## src/rtl/operand_pair_sequencer_pkg.sv

```systemverilog
// Shared constants, match-word layout and FSM state for the operand pair sequencer.
package operand_pair_sequencer_pkg;

  localparam int BITMASK_LENGTH = 8;
  localparam int INDEX_BITWIDTH = 3;
  localparam int COUNT_BITWIDTH = 4;
  localparam int IDX_FIELD_W    = BITMASK_LENGTH * INDEX_BITWIDTH;

  localparam int ACT_IDX_LSB = 0;
  localparam int WT_IDX_LSB  = 24;
  localparam int COUNT_LSB   = 48;

  typedef enum logic {
    IDLE  = 1'b0,
    ISSUE = 1'b1
  } state_t;

  // Pull packed index number 'slot' out of a 24-bit index field.
  function automatic logic [INDEX_BITWIDTH-1:0] get_idx(
    input logic [IDX_FIELD_W-1:0]    field,
    input logic [INDEX_BITWIDTH-1:0] slot
  );
    return field[INDEX_BITWIDTH*slot +: INDEX_BITWIDTH];
  endfunction

endpackage

```

## src/rtl/operand_pair_sequencer_slot_mux.sv

```systemverilog
// Combinational select of one value out of a packed compressed-value vector.
// Zero latency, no flow control.
module operand_slot_mux
  import operand_pair_sequencer_pkg::*;
#(
  parameter int VALUE_WIDTH = 8
) (
  input  logic [BITMASK_LENGTH*VALUE_WIDTH-1:0] values,
  input  logic [INDEX_BITWIDTH-1:0]             sel,
  output logic [VALUE_WIDTH-1:0]                value
);

  assign value = values[VALUE_WIDTH*sel +: VALUE_WIDTH];

endmodule

```

## src/rtl/operand_pair_sequencer.sv

```systemverilog
// Serialises matched operand pairs to the MAC, one per cycle; first beat one cycle after capture,
// outputs hold under out_ready=0. Optional counters under OPERAND_PAIR_SEQUENCER_STATS_EN.
module operand_pair_sequencer
  import operand_pair_sequencer_pkg::*;
#(
  parameter int VALUE_WIDTH = 8
) (
  input  logic                                  clock,
  input  logic                                  reset,
  input  logic                                  in_valid,
  output logic                                  in_ready,
  input  logic [63:0]                           in_match,
  input  logic [BITMASK_LENGTH*VALUE_WIDTH-1:0] in_act_values,
  input  logic [BITMASK_LENGTH*VALUE_WIDTH-1:0] in_wt_values,
  output logic                                  out_valid,
  input  logic                                  out_ready,
  output logic [VALUE_WIDTH-1:0]                out_act,
  output logic [VALUE_WIDTH-1:0]                out_wt,
  output logic                                  out_pair_valid,
  output logic                                  out_last,
`ifdef OPERAND_PAIR_SEQUENCER_STATS_EN
  output logic [31:0]                           stat_pairs,
  output logic [31:0]                           stat_stall_cycles,
`endif
  output logic                                  err_count_overflow
);

  localparam int VEC_W = BITMASK_LENGTH * VALUE_WIDTH;
  localparam logic [COUNT_BITWIDTH-1:0] MAX_COUNT = COUNT_BITWIDTH'(BITMASK_LENGTH);

  state_t                    state;
  logic [IDX_FIELD_W-1:0]    act_idx_q;
  logic [IDX_FIELD_W-1:0]    wt_idx_q;
  logic [COUNT_BITWIDTH-1:0] count_q;
  logic [COUNT_BITWIDTH-1:0] p_q;
  logic [VEC_W-1:0]          act_vals_q;
  logic [VEC_W-1:0]          wt_vals_q;

  logic [COUNT_BITWIDTH-1:0] raw_count;
  logic [COUNT_BITWIDTH-1:0] clamped_count;
  logic                      overflow_in;
  logic                      beat_done;
  logic                      block_done;
  logic                      load;
  logic [COUNT_BITWIDTH-1:0] p_nxt;
  logic [VEC_W-1:0]          act_src;
  logic [VEC_W-1:0]          wt_src;
  logic [INDEX_BITWIDTH-1:0] act_sel;
  logic [INDEX_BITWIDTH-1:0] wt_sel;
  logic [VALUE_WIDTH-1:0]    act_mux;
  logic [VALUE_WIDTH-1:0]    wt_mux;
  logic                      unused_match_hi;

  assign unused_match_hi = ^in_match[63:52];

  assign raw_count     = in_match[COUNT_LSB +: COUNT_BITWIDTH];
  assign overflow_in   = raw_count > MAX_COUNT;
  assign clamped_count = overflow_in ? MAX_COUNT : raw_count;

  assign beat_done  = out_valid & out_ready;
  assign block_done = beat_done & out_last;
  assign in_ready   = ~reset & ((state == IDLE) | block_done);
  assign load       = in_valid & in_ready;
  assign p_nxt      = p_q + COUNT_BITWIDTH'(1);

  // On capture the first pair comes straight from the incoming word so beat 0 is ready next cycle.
  assign act_src = load ? in_act_values : act_vals_q;
  assign wt_src  = load ? in_wt_values  : wt_vals_q;
  assign act_sel = load ? get_idx(in_match[ACT_IDX_LSB +: IDX_FIELD_W], '0)
                        : get_idx(act_idx_q, p_nxt[INDEX_BITWIDTH-1:0]);
  assign wt_sel  = load ? get_idx(in_match[WT_IDX_LSB +: IDX_FIELD_W], '0)
                        : get_idx(wt_idx_q, p_nxt[INDEX_BITWIDTH-1:0]);

  operand_slot_mux #(.VALUE_WIDTH(VALUE_WIDTH)) u_act_mux (
    .values (act_src),
    .sel    (act_sel),
    .value  (act_mux)
  );

  operand_slot_mux #(.VALUE_WIDTH(VALUE_WIDTH)) u_wt_mux (
    .values (wt_src),
    .sel    (wt_sel),
    .value  (wt_mux)
  );

  always_ff @(posedge clock) begin
    if (reset) begin
      state              <= IDLE;
      act_idx_q          <= '0;
      wt_idx_q           <= '0;
      count_q            <= '0;
      p_q                <= '0;
      act_vals_q         <= '0;
      wt_vals_q          <= '0;
      out_valid          <= 1'b0;
      out_pair_valid     <= 1'b0;
      out_last           <= 1'b0;
      out_act            <= '0;
      out_wt             <= '0;
      err_count_overflow <= 1'b0;
    end else if (load) begin
      state          <= ISSUE;
      act_idx_q      <= in_match[ACT_IDX_LSB +: IDX_FIELD_W];
      wt_idx_q       <= in_match[WT_IDX_LSB +: IDX_FIELD_W];
      count_q        <= clamped_count;
      p_q            <= '0;
      act_vals_q     <= in_act_values;
      wt_vals_q      <= in_wt_values;
      out_valid      <= 1'b1;
      // An empty block still emits one marker beat with zero operands.
      out_pair_valid <= clamped_count != '0;
      out_last       <= clamped_count <= COUNT_BITWIDTH'(1);
      out_act        <= (clamped_count != '0) ? act_mux : '0;
      out_wt         <= (clamped_count != '0) ? wt_mux  : '0;
      if (overflow_in) err_count_overflow <= 1'b1;
    end else if (beat_done && !out_last) begin
      p_q            <= p_nxt;
      out_pair_valid <= 1'b1;
      out_last       <= p_nxt == (count_q - COUNT_BITWIDTH'(1));
      out_act        <= act_mux;
      out_wt         <= wt_mux;
    end else if (block_done) begin
      state          <= IDLE;
      out_valid      <= 1'b0;
      out_pair_valid <= 1'b0;
      out_last       <= 1'b0;
      out_act        <= '0;
      out_wt         <= '0;
    end
  end

`ifdef OPERAND_PAIR_SEQUENCER_STATS_EN
  always_ff @(posedge clock) begin
    if (reset) begin
      stat_pairs        <= '0;
      stat_stall_cycles <= '0;
    end else begin
      if (beat_done && out_pair_valid && (stat_pairs != '1))
        stat_pairs <= stat_pairs + 32'd1;
      if (out_valid && !out_ready && (stat_stall_cycles != '1))
        stat_stall_cycles <= stat_stall_cycles + 32'd1;
    end
  end
`endif

endmodule

```

## config.mk

```make
export PLATFORM = asap7
export DESIGN_NAME = operand_pair_sequencer
export DESIGN_NICKNAME = d
export VERILOG_FILES = /design/src/rtl/operand_pair_sequencer_pkg.sv /design/src/rtl/operand_pair_sequencer_slot_mux.sv /design/src/rtl/operand_pair_sequencer.sv
export SDC_FILE = /design/constraint.sdc
export NUM_CORES = 1
export LEC_CHECK = 0
export ABC_AREA = 1
export BUFFER_PORTS_ARGS = -buffer_cell BUFx4_ASAP7_75t_R
export CAP_MARGIN = 10
export CORE_MARGIN = 2
export CORE_UTILIZATION = 41
export CORNER = BC
export CTS_BUF_LIST = BUFx4_ASAP7_75t_R
export DETAILED_ROUTE_END_ITERATION = 8
export SYNTH_ARGS = -nofsm -noshare
export SYNTH_HDL_FRONTEND = slang
export SYNTH_SLANG_ARGS = --single-unit
```

## constraint.sdc

```tcl
# times in ps, capacitances in fF
create_clock -name clock -period 270 [get_ports clock]
set_input_delay 27 -clock clock [delete_from_list [all_inputs] [get_ports clock]]
set_output_delay 27 -clock clock [all_outputs]
set_load 0.5 [all_outputs]
```

After elaboration in Yosys (flattened, before gate mapping)
Cells that the tools add are included.
{ "word_totals": {"inputBits": 196, "latchBits": 0, "n_memories": 0, "mem_bits_ro": 0, "register_bits": 204, "ram_bits": 0, "elab_cells": 57} }
{ "classes": {"mul": 1, "bitwise_logic": 7, "eq_ne": 2, "shifts": 4, "order_cmp": 2, "div": 0, "n_reduce_logical": 8, "mux": 19, "addsub": 2} }
{ "op_table": {"columns": ["operator", "count"], "rows": [
  ["two-way mux 64 bit", 2],
  ["indexed part select 64 x 7 -> 8 bit", 2],
  ["two-way mux 8 bit", 7],
  ["indexed part select 24 x 6 -> 3 bit", 2],
  ["two-way mux 1 bit", 7],
  ["two-way mux 3 bit", 2],
  ["multiplier 2 x 3 -> 5 bit (first input constant)", 1],
  ["adder 4 x 1 -> 4 bit (second input constant)", 1],
  ["AND 1 bit", 4],
  ["equality test 4 bit", 1],
  ["greater-than comparator 4 bit (second input constant)", 1],
  ["<= comparator 4 x 1 -> 1 bit (second input constant)", 1],
  ["two-way mux 4 bit", 1],
  ["AND reduction 2 bit", 2],
  ["nonzero test 4 bit", 1],
  ["subtractor 4 x 1 -> 4 bit (second input constant)", 1],
  ["nonzero test 3 bit", 1],
  ["inequality test 2 bit (second input constant)", 1],
  ["inverter 1 bit", 2],
  ["nonzero test 2 bit", 1],
  ["OR reduction 2 bit", 1],
  ["logical AND 1 bit", 1],
  ["zero test 1 bit", 1],
  ["OR 1 bit", 1]
]} }

Longest topological paths before layout
Gate-level depths: netlist of the first run.
{ "logic_depth": {"ltp_word": 9, "depth_mapped": 14, "depth_no_buf": 13} }

Hierarchy
Synthesis of the first run repeated with hierarchy kept, for this count alone.
{ "hier_totals": {"cells_unflattened": 1220, "area_unflattened_um2": 171.461} }
{ "by_module_without_submodules": {"columns": ["mod", "instances", "area_per_inst_um2", "cells_each", "seq_area_each_um2"], "rows": [
  ["operand_pair_sequencer", 1, 139.152, 952, 59.486],
  ["operand_slot_mux", 2, 16.155, 134, 0.000]
]} }

Worst setup path after synthesis of the first run
Ideal clock, no wire load.
{ "synth_path": {"path_type": "register to register", "start": "register p_q[0]", "end": "register out_wt[4]", "path_buffers": 1, "t_required_ps": 258.4, "arrival_ps": 243.2, "synth_period_minus_slack_ps": 254.8, "setup_slack_ps": 15.2, "path_stages_with_launch": 14, "cell_sequence": "DFFHQNx1 NAND2x2 INVx4 BUFx4f AOI22x1 NAND2x1 AOI21x1 NAND2x1 NAND2x2 INVx4 AOI21x1 OAI21x1 NAND2x1 AOI21x1"} }
{ "synth_between": {"elab_chain_cells": 7, "elab_cells_between_ends": 8} }
{ "synth_rtl": {"columns": ["item", "line_no", "source"], "rows": [
  ["start, declared", "operand_pair_sequencer.sv:35", "logic [COUNT_BITWIDTH-1:0] p_q;"],
  ["start signal, assigned", "operand_pair_sequencer.sv:117", "p_q <= p_nxt;"],
  ["adder 4 x 1 -> 4 bit *", "operand_pair_sequencer.sv:64", "assign p_nxt = p_q + COUNT_BITWIDTH'(1);"],
  ["multiplier 2 x 3 -> 5 bit *", "operand_pair_sequencer_pkg.sv:23", "return field[INDEX_BITWIDTH*slot +: INDEX_BITWIDTH];"],
  ["indexed part select 24 x 6 -> 3 bit *", "operand_pair_sequencer_pkg.sv:23", null],
  ["two-way mux 3 bit *", "operand_pair_sequencer.sv:71", "assign wt_sel = load ? get_idx(in_match[WT_IDX_LSB +: IDX_FIELD_W], '0)"],
  ["indexed part select 64 x 7 -> 8 bit *", "operand_pair_sequencer_slot_mux.sv:13", "assign value = values[VALUE_WIDTH*sel +: VALUE_WIDTH];"],
  ["two-way mux 8 bit, on equally long branches", "operand_pair_sequencer.sv:116, operand_pair_sequencer.sv:114", null],
  ["two-way mux 8 bit *", "operand_pair_sequencer.sv:101", "end else if (load) begin"],
  ["end signal, assigned", "operand_pair_sequencer.sv:114", "out_wt <= (clamped_count != '0) ? wt_mux : '0;"],
  ["end signal, assigned", "operand_pair_sequencer.sv:121", "out_wt <= wt_mux;"],
  ["end, declared", "operand_pair_sequencer.sv:18", "output logic [VALUE_WIDTH-1:0] out_wt,"]
]} }
Mark *: on every way between the ends. The rest lies on a longest branch, timed or not.
A chain may end at the register's enable or synchronous reset.

Worst setup path after layout of the first run
{ "layout_path": {"start": "register p_q[1]", "end": "register out_wt[0]"} }
Same word-level chain as after synthesis.

==> impl_results.md, run 1 <==
* Status: finished clean
* Clk pin slew, worst setup/hold paths at 13 ps
* Xor and xnor fraction of the mapped netlist area at 0.00937
* CTS max path bufs at 3
* Non-Filler Instances at 2029
* PD cells at 15200 mW/mm²
* First DRT Iteration DRCs at 233
* Hold Vio Cnt, Final at 0
* M3 usage at 0.172
* Unrepaired setup endpoints after global routing: true
* Vias in the first global route at 12.3k
* Final Slew Violations at 0
* Simple-gate share of the synthesized area at 0.284
* Leakage power total at 133 nW
* WP buf/inv at 4
* M4 usage at 0.0285
* Post-synthesis adder-cell area fraction at 0
* Largest family of logic cells by synthesized area: simple AND/OR/NAND/NOR gates
* DIE HEIGHT at 23.4 µm
* Worst skew pair latency at 71 ps
* Commonest cells after routing, fill and taps aside: BUFx2, NOR2x1, BUFx4
* Period Utilization, post-route at 0.978
* Compound-Gate Fraction of Synth Area at 0.247
* Area Overhead vs Synth at 40.8%
* Vias at 12.8k
* Max cap viols at 0
* Busiest grt layer: M2
* Drt wl/cell at 1.98 µm
* Layout Skew at 3.69 ps
* TritonCTS Buffers at 38
* Top Ports at 217
* Slew @ Worst Pin at 285 ps
* DP Cell Count at 1615
* Post-route ant nets at 0
* CTS Root Cell: BUFx4
* Remaining global-route overflow at 0
* Number of port buffers at 204
* Cell variety after synth at 33
* Final Power at 3.29 mW
* Clk pwr share at 0.282
* Cell family with most CP delay: buffers and inverters
* Seq pwr share at 0.392
* Initial Utilization at 0.417
* Register area share after synthesis at 0.386
* DP HPWL at 2.84 mm
* Drt first pass iters at 4
* Commonest non-fill, non-tap cell in the layout: BUFx2
* Max IR drop VDD at 0.00362 V
* Final wirelength at 4.02 mm
* Setup Crit Path Kind: reg -> reg
* Share of cells above drive strength 1 at 0.422
* Switching Fraction at 0.305
* Die W at 23.4 µm
* Hold slack at 2.48 ps
* Post-DR vias/cell at 6.32
* Grt M2 use at 0.199
* Worst endpoint required time at 326 ps
* Most used cell, CP: AOI21x1
* Startpoint Class: flop
* Min-delay worst type: in -> reg
* Largest net degree at the start of global routing at 100
* Setup WS pre-CTS at -1.42 ps
* Cell area after synthesis at 154 µm²
* Core area at 370 µm²
* Cells along the critical path: BUFx6f -> NAND2x2 -> INVx4 -> BUFx6f -> AOI21x1 -> OAI21x1 -> NAND2x1 -> OAI21x1 -> BUFx6f -> NAND2x1 -> AOI21x1 -> AOI21x1 -> NAND2x1 -> AOI21x1
* First-pass GRT wire length at 6.33 mm
* Min Tclk post-route at 264 ps
* CP Max Fanout at 20
* Synth warn at 1
* CP max stage cell: DFFHQNx2
* GRT Total Usage at 0.0879
* DIE AREA at 547 µm²
* Max stage delay on crit path at 49 ps
* Final count of negative-setup-slack endpoints at 0
* Max H-tree Level at 2
* Gpl congestion at 0.561
* Number of remaining DRC errors at 0
* Nets at 2061
* FP Rows at 71
* Diode count at 0
* Sink Count at 204
* Mean Syn Cell Area at 0.125 µm²
* Register bit count reported by yosys at 204
* F_max at 3790 MHz
* Syn nets at 1427
* CP endpoint kind: flop
* Pint at 2.29 mW
* CTS tree: built
* Gate power share at 0.325
* Worst EP arrival at 320 ps
* Slew margin rel. at 0.108
* Fin worst setup slack at 6.06 ps
* Psw at 1.00 mW
* Synth Instances at 1231
-- flip-flops by register name (all words and copies together) (netlist names) --
register / cells
wt_idx_q: 24
p_q: 4
out_last: 1
out_wt: 8
act_idx_q: 24
out_act: 8
state: 1
act_vals_q: 64
count_q: 4
err_count_overflow: 1
wt_vals_q: 64
out_pair_valid: 1
-- metrics by stage --
stage                     cell area (µm²)  TNS [ps]   util
after floorplan                       154         0      -
after global placement                185    -0.197  0.500
after detailed placement              185     -1.42  0.500
after CTS                             216         0  0.584
after global routing                  217     -2.66  0.587
final                                 217         0  0.587
-- logic make-up (layout without fill, tap and decap cells) --
kind of cell | count (synthesis) | count (layout)
AOI/OAI and AO/OA | 358 | 358
DFF | 204 | 204
buffers and inverters | 182 | 838
and+or+nand+nor | 478 | 478
xor gates and xnor gates | 9 | 9
-- final timing paths --
kind | cells past startpoint | endpoint | slack, ps | startpoint
setup / recovery | 14 | out_wt[0] | 6 | p_q[1]
hold / removal | 5 | wt_vals_q[20] | 2 | in_wt_values[20]
setup reg to reg | 14 | out_wt[0] | 6 | p_q[1]
hold reg to reg | 2 | act_vals_q[54] | 44 | act_vals_q[54]
-- routing by layer --
layer | wire length (µm) | up-vias
M7 | 0 | -
M5 | 186 | 0
M2 | 1640 | 6810
M4 | 314 | 167
M3 | 1880 | 541
M1 | - | 5298
M6 | 0 | 0
-- tightest hold or removal path, delay by kind of cell --
family | cells | cell delay (ps)
buffers and inverters | 2 | 28
and+or+nand+nor | 2 | 14
AOI/OAI and AO/OA | 1 | 13
-- cell usage after synthesis --
| master | instances | share of area |
|---|---|---|
| AND2x2 | 21 | 0.012 |
| AND3x1 | 1 | 0.00057 |
| AO21x1 | 142 | 0.081 |
| AO32x1 | 47 | 0.036 |
| AOI211x1 | 1 | 0.0011 |
| AOI21x1 | 115 | 0.087 |
| AOI22x1 | 12 | 0.011 |
| BUFx2 | 63 | 0.030 |
| BUFx3 | 22 | 0.012 |
| BUFx4f | 2 | 0.0015 |
| BUFx6f | 2 | 0.0019 |
| DFFHQNx1 | 204 | 0.39 |
| INVx1 | 86 | 0.024 |
| INVx2 | 3 | 0.0011 |
| INVx3 | 2 | 0.00095 |
| INVx4 | 2 | 0.0011 |
| NAND2x1 | 150 | 0.085 |
| NAND2x2 | 2 | 0.0019 |
| NAND3x1 | 18 | 0.019 |
| NAND3x2 | 1 | 0.0019 |
| NOR2x1 | 278 | 0.16 |
| NOR2x2 | 1 | 0.00095 |
| NOR3x1 | 2 | 0.0021 |
| OA211x2 | 5 | 0.0038 |
| OA21x2 | 2 | 0.0013 |
| OAI21x1 | 32 | 0.024 |
| OAI22x1 | 2 | 0.0019 |
| OR2x2 | 1 | 0.00057 |
| OR3x1 | 1 | 0.00057 |
| OR4x1 | 1 | 0.00066 |
| OR5x1 | 1 | 0.00076 |
| XNOR2x2 | 1 | 0.0010 |
| XOR2x2 | 8 | 0.0083 |
-- layout make-up --
cell class,count,area [µm²]
Clock buffer,57,5.82
Tap cell,142,4.14
Inverter,93,4.29
Fill cell,1954,153
Timing Repair Buffer,683,59.5
Clock inverter,5,0.292
Multi-Input combinational cell,845,83.3
Sequential cell,204,59.5
-- repair_timing --
action,in CTS,in global routing
hold endpoints to repair,178,5
setup buffers,4,6
pin swaps,1,1
setup endpoints to repair,10,16
hold buffers,337,5
resized for setup,1,5
-- power groups by stage --
stage	Sequential (mW)	Clock [mW]	Combinational (mW)
4_1_cts	1.29	0.939	1.06
5_1_grt	1.30	0.988	1.12
6_report	1.29	0.930	1.07
2_1_floorplan	1.32	0	0.666
3_3_place_gp	1.33	0	0.947
3_5_place_dp	1.33	0	0.949
No activity file was read; power rests on OpenSTA's default activity.
==> run 2, diff against run 1 <==
--- a/config.mk
+++ b/config.mk
@@ -9,10 +9,11 @@
 export BUFFER_PORTS_ARGS = -buffer_cell BUFx4_ASAP7_75t_R
 export CAP_MARGIN = 10
 export CORE_MARGIN = 2
-export CORE_UTILIZATION = 41
+export CORE_UTILIZATION = 55
 export CORNER = BC
 export CTS_BUF_LIST = BUFx4_ASAP7_75t_R
 export DETAILED_ROUTE_END_ITERATION = 8
+export PLACE_DENSITY = 0.8
 export SYNTH_ARGS = -nofsm -noshare
 export SYNTH_HDL_FRONTEND = slang
 export SYNTH_SLANG_ARGS = --single-unit
==> run 2 against run 1 <==
  * Hold slack got worse by 0.058 ps
  * Via count is 3.1% lower
  * Sequential power hardly changed
  * Clock power shrank 4.6%
  * Global-route usage increased by 1.6 points
  * Non-clock buffer count is 179 lower
  * Total power is 4.5% lower
  * Combinational power decreased by 9.9%
==> impl_results.md, run 2 (synthesis results as in run 1) <==
* CP max stage cell: DFFHQNx1
* Final Slew Violations at 0 (unchanged)
* Max cap viols at 0 (unchanged)
* First-pass GRT wire length at 5.91 mm (-6.7%)
* WP buf/inv at 4 (unchanged)
* TritonCTS Buffers at 36 (-5.3%)
* CP endpoint kind: flop
* Setup Crit Path Kind: reg -> reg
* Die W at 20.7 µm (-11%)
* Post-DR vias/cell at 6.79 (+7.5%)
* Final count of negative-setup-slack endpoints at 0 (unchanged)
* RR Endpoint: out_wt[7]
* Post-route ant nets at 0 (unchanged)
* Status: finished clean
* DP HPWL at 2.59 mm (-8.7%)
* Final wirelength at 3.80 mm (-5.4%)
* Slew @ Worst Pin at 250 ps (-35.3 ps)
* CP Max Fanout at 21 (+5.0%)
* Most used cell, CP: AOI21x1
* Share of cells above drive strength 1 at 0.361 (-0.0609)
* Worst skew pair latency at 67 ps (-4 ps)
* Cell family with most CP delay: simple AND/OR/NAND/NOR gates
* Reg-to-Reg Start: state
* WHS Path Cells at 5 (unchanged)
* CTS max path bufs at 3 (unchanged)
* Number of port buffers at 204 (unchanged)
* DIE HEIGHT at 20.7 µm (-11%)
* Top Ports at 217 (unchanged)
* Startpoint Class: flop
* Min-delay worst type: in -> reg
* F_max at 3770 MHz (-0.43%)
* Worst EP arrival at 317 ps (-2 ps)
* Largest net degree at the start of global routing at 77 (-23%)
* Hold Vio Cnt, Final at 0 (unchanged)
* Worst endpoint required time at 322 ps (-4 ps)
* Core area at 274 µm² (-26%)
* Max H-tree Level at 2 (unchanged)
* Regs by FF count: act_vals_q (64), wt_vals_q (64)
* PD cells at 15600 mW/mm² (+2.6%)
* GRT Total Usage at 0.104 (+0.0157)
* Initial Utilization at 0.562 (+0.145)
* Final core utilization at 0.737 (+0.150)
* Diode count at 0 (unchanged)
* Leakage power total at 121 nW (-9.0%)
* Max IR drop VDD at 0.00944 V (+160%)
* Drt first pass iters at 5 (+1)
* Vias at 12.4k (-3.1%)
* Commonest cells after routing, fill and taps aside: NOR2x1, BUFx4, BUFx2
* CTS tree: built
* FP Rows at 61 (-14%)
* Sink Count at 204 (unchanged)
* Layout fillers at 1312 (-33%)
* Nets at 1880 (-8.8%)
* Setup TNS at 0 ps (unchanged)
* Layout Skew at 3.42 ps (-0.264 ps)
* Worst r2r path cells at 13 (-1)
* Commonest non-fill, non-tap cell in the layout: NOR2x1
* Min Tclk post-route at 265 ps (+1.13 ps)
* Period Utilization, post-route at 0.982 (+0.00419)
* Hold path start: in_wt_values[8]
* Max stage delay on crit path at 38 ps (-12 ps)
* Area Overhead vs Synth at 31.1%
* Number of remaining DRC errors at 0 (unchanged)
* First DRT Iteration DRCs at 300 (+29%)
* CTS Root Cell: BUFx4
* Slew margin rel. at 0.219 (+0.110)
* Hold EP: wt_vals_q[8]
* CP Depth at 13 (-1)
* Vias in the first global route at 11.6k (-6.1%)
* Drt wl/cell at 2.08 µm (+4.9%)
* Gpl congestion at 0.551 (-1.7%)
* Clk pin slew, worst setup/hold paths at 14 ps (+2 ps)
* Worst R2R Setup Slack at 5 ps (about the same)
* Cells along the critical path: INVx2 -> OAI21x1 -> NAND3x2 -> BUFx6f -> NOR2x1 -> INVx1 -> OAI21x1 -> BUFx6f -> NAND2x1 -> AOI21x1 -> AOI21x1 -> NAND2x1 -> AOI21x1
* DIE AREA at 430 µm² (-21%)
* Remaining global-route overflow at 0 (unchanged)
* Unrepaired setup endpoints after global routing: false
-- run 2: changes by cell type in the layout (fill, tap and decap cells not counted), moves of 5 or more --
| cell | before | now |
|---|---|---|
| BUFx2 | 343 | 243 |
| BUFx3 | 105 | 32 |
| BUFx6f | 30 | 23 |
| BUFx4 | 261 | 256 |
| INVx2 | 7 | 12 |
-- run 2: worst register-to-register path, stage by stage, from the launching register on --
cell      delay [ps]
DFFHQNx1          38
INVx2             12
OAI21x1           17
NAND3x2           32
BUFx6f            23
NOR2x1            12
INVx1             12
OAI21x1           13
BUFx6f            20
NAND2x1           30
AOI21x1           13
AOI21x1           12
NAND2x1            9
AOI21x1            9
-- run 2: stage by stage --
step                hold slack [ps]  power (mW)  area (µm²)  instances  setup WS [ps]
finish                         2.42        3.14         202       1829           4.93
global route                 -0.208        3.23         202       1829         0.0419
CTS                          0.0559        3.13         201       1817           3.81
detailed placement             42.6        2.20         178       1521           9.62
global placement               42.6        2.19         178       1521           12.1
floorplan                      32.2        1.99         154       1231           15.2
-- run 2: cell type report --
| cell class | count | area [µm²] | area share |
|---|---|---|---|
| Sequential cell | 204 | 59.5 | 0.295 |
| Clock inverter | 9 | 0.525 | 0.00260 |
| Tap cell | 122 | 3.56 | 0.0176 |
| Timing Repair Buffer | 504 | 45.4 | 0.225 |
| Inverter | 93 | 4.29 | 0.0212 |
| Multi-Input combinational cell | 845 | 83.2 | 0.412 |
| Clock buffer | 52 | 5.31 | 0.0263 |
-- run 2: metal layers --
layer	track usage	up-vias	wire length, µm
M1	-	4937	-
M5	0.0317	6	187
M3	0.206	752	1800
M6	0	0	0
M2	0.232	6561	1390
M7	0	-	0
M4	0.0356	164	420
-- run 2: power breakdown --
part           leakage [nW]  switching (mW)  internal [mW]
sequential             33.2          0.0323           1.26
clock                  4.25           0.423          0.464
combinational          83.5           0.522          0.442
-- run 2: timing repair --
| action | 4_1_cts | 5_1_grt |
|---|---|---|
| endpoints found under the setup margin | 0 | 16 |
| resized for setup | 0 | 6 |
| hold endpoints to repair | 177 | 8 |
| hold buffers | 235 | 8 |
| setup buffers | 0 | 3 |
-- run 2: how the worst max path moves through the flow --
stage	start	endpoint	slack [ps]
after floorplan	p_q[0]	out_wt[4]	15
after CTS	p_q[0]	out_act[1]	4
after detailed placement	p_q[0]	out_act[1]	10
after global routing	state	out_act[5]	0.04
final	state	out_wt[7]	5
after global placement	p_q[0]	out_act[1]	12
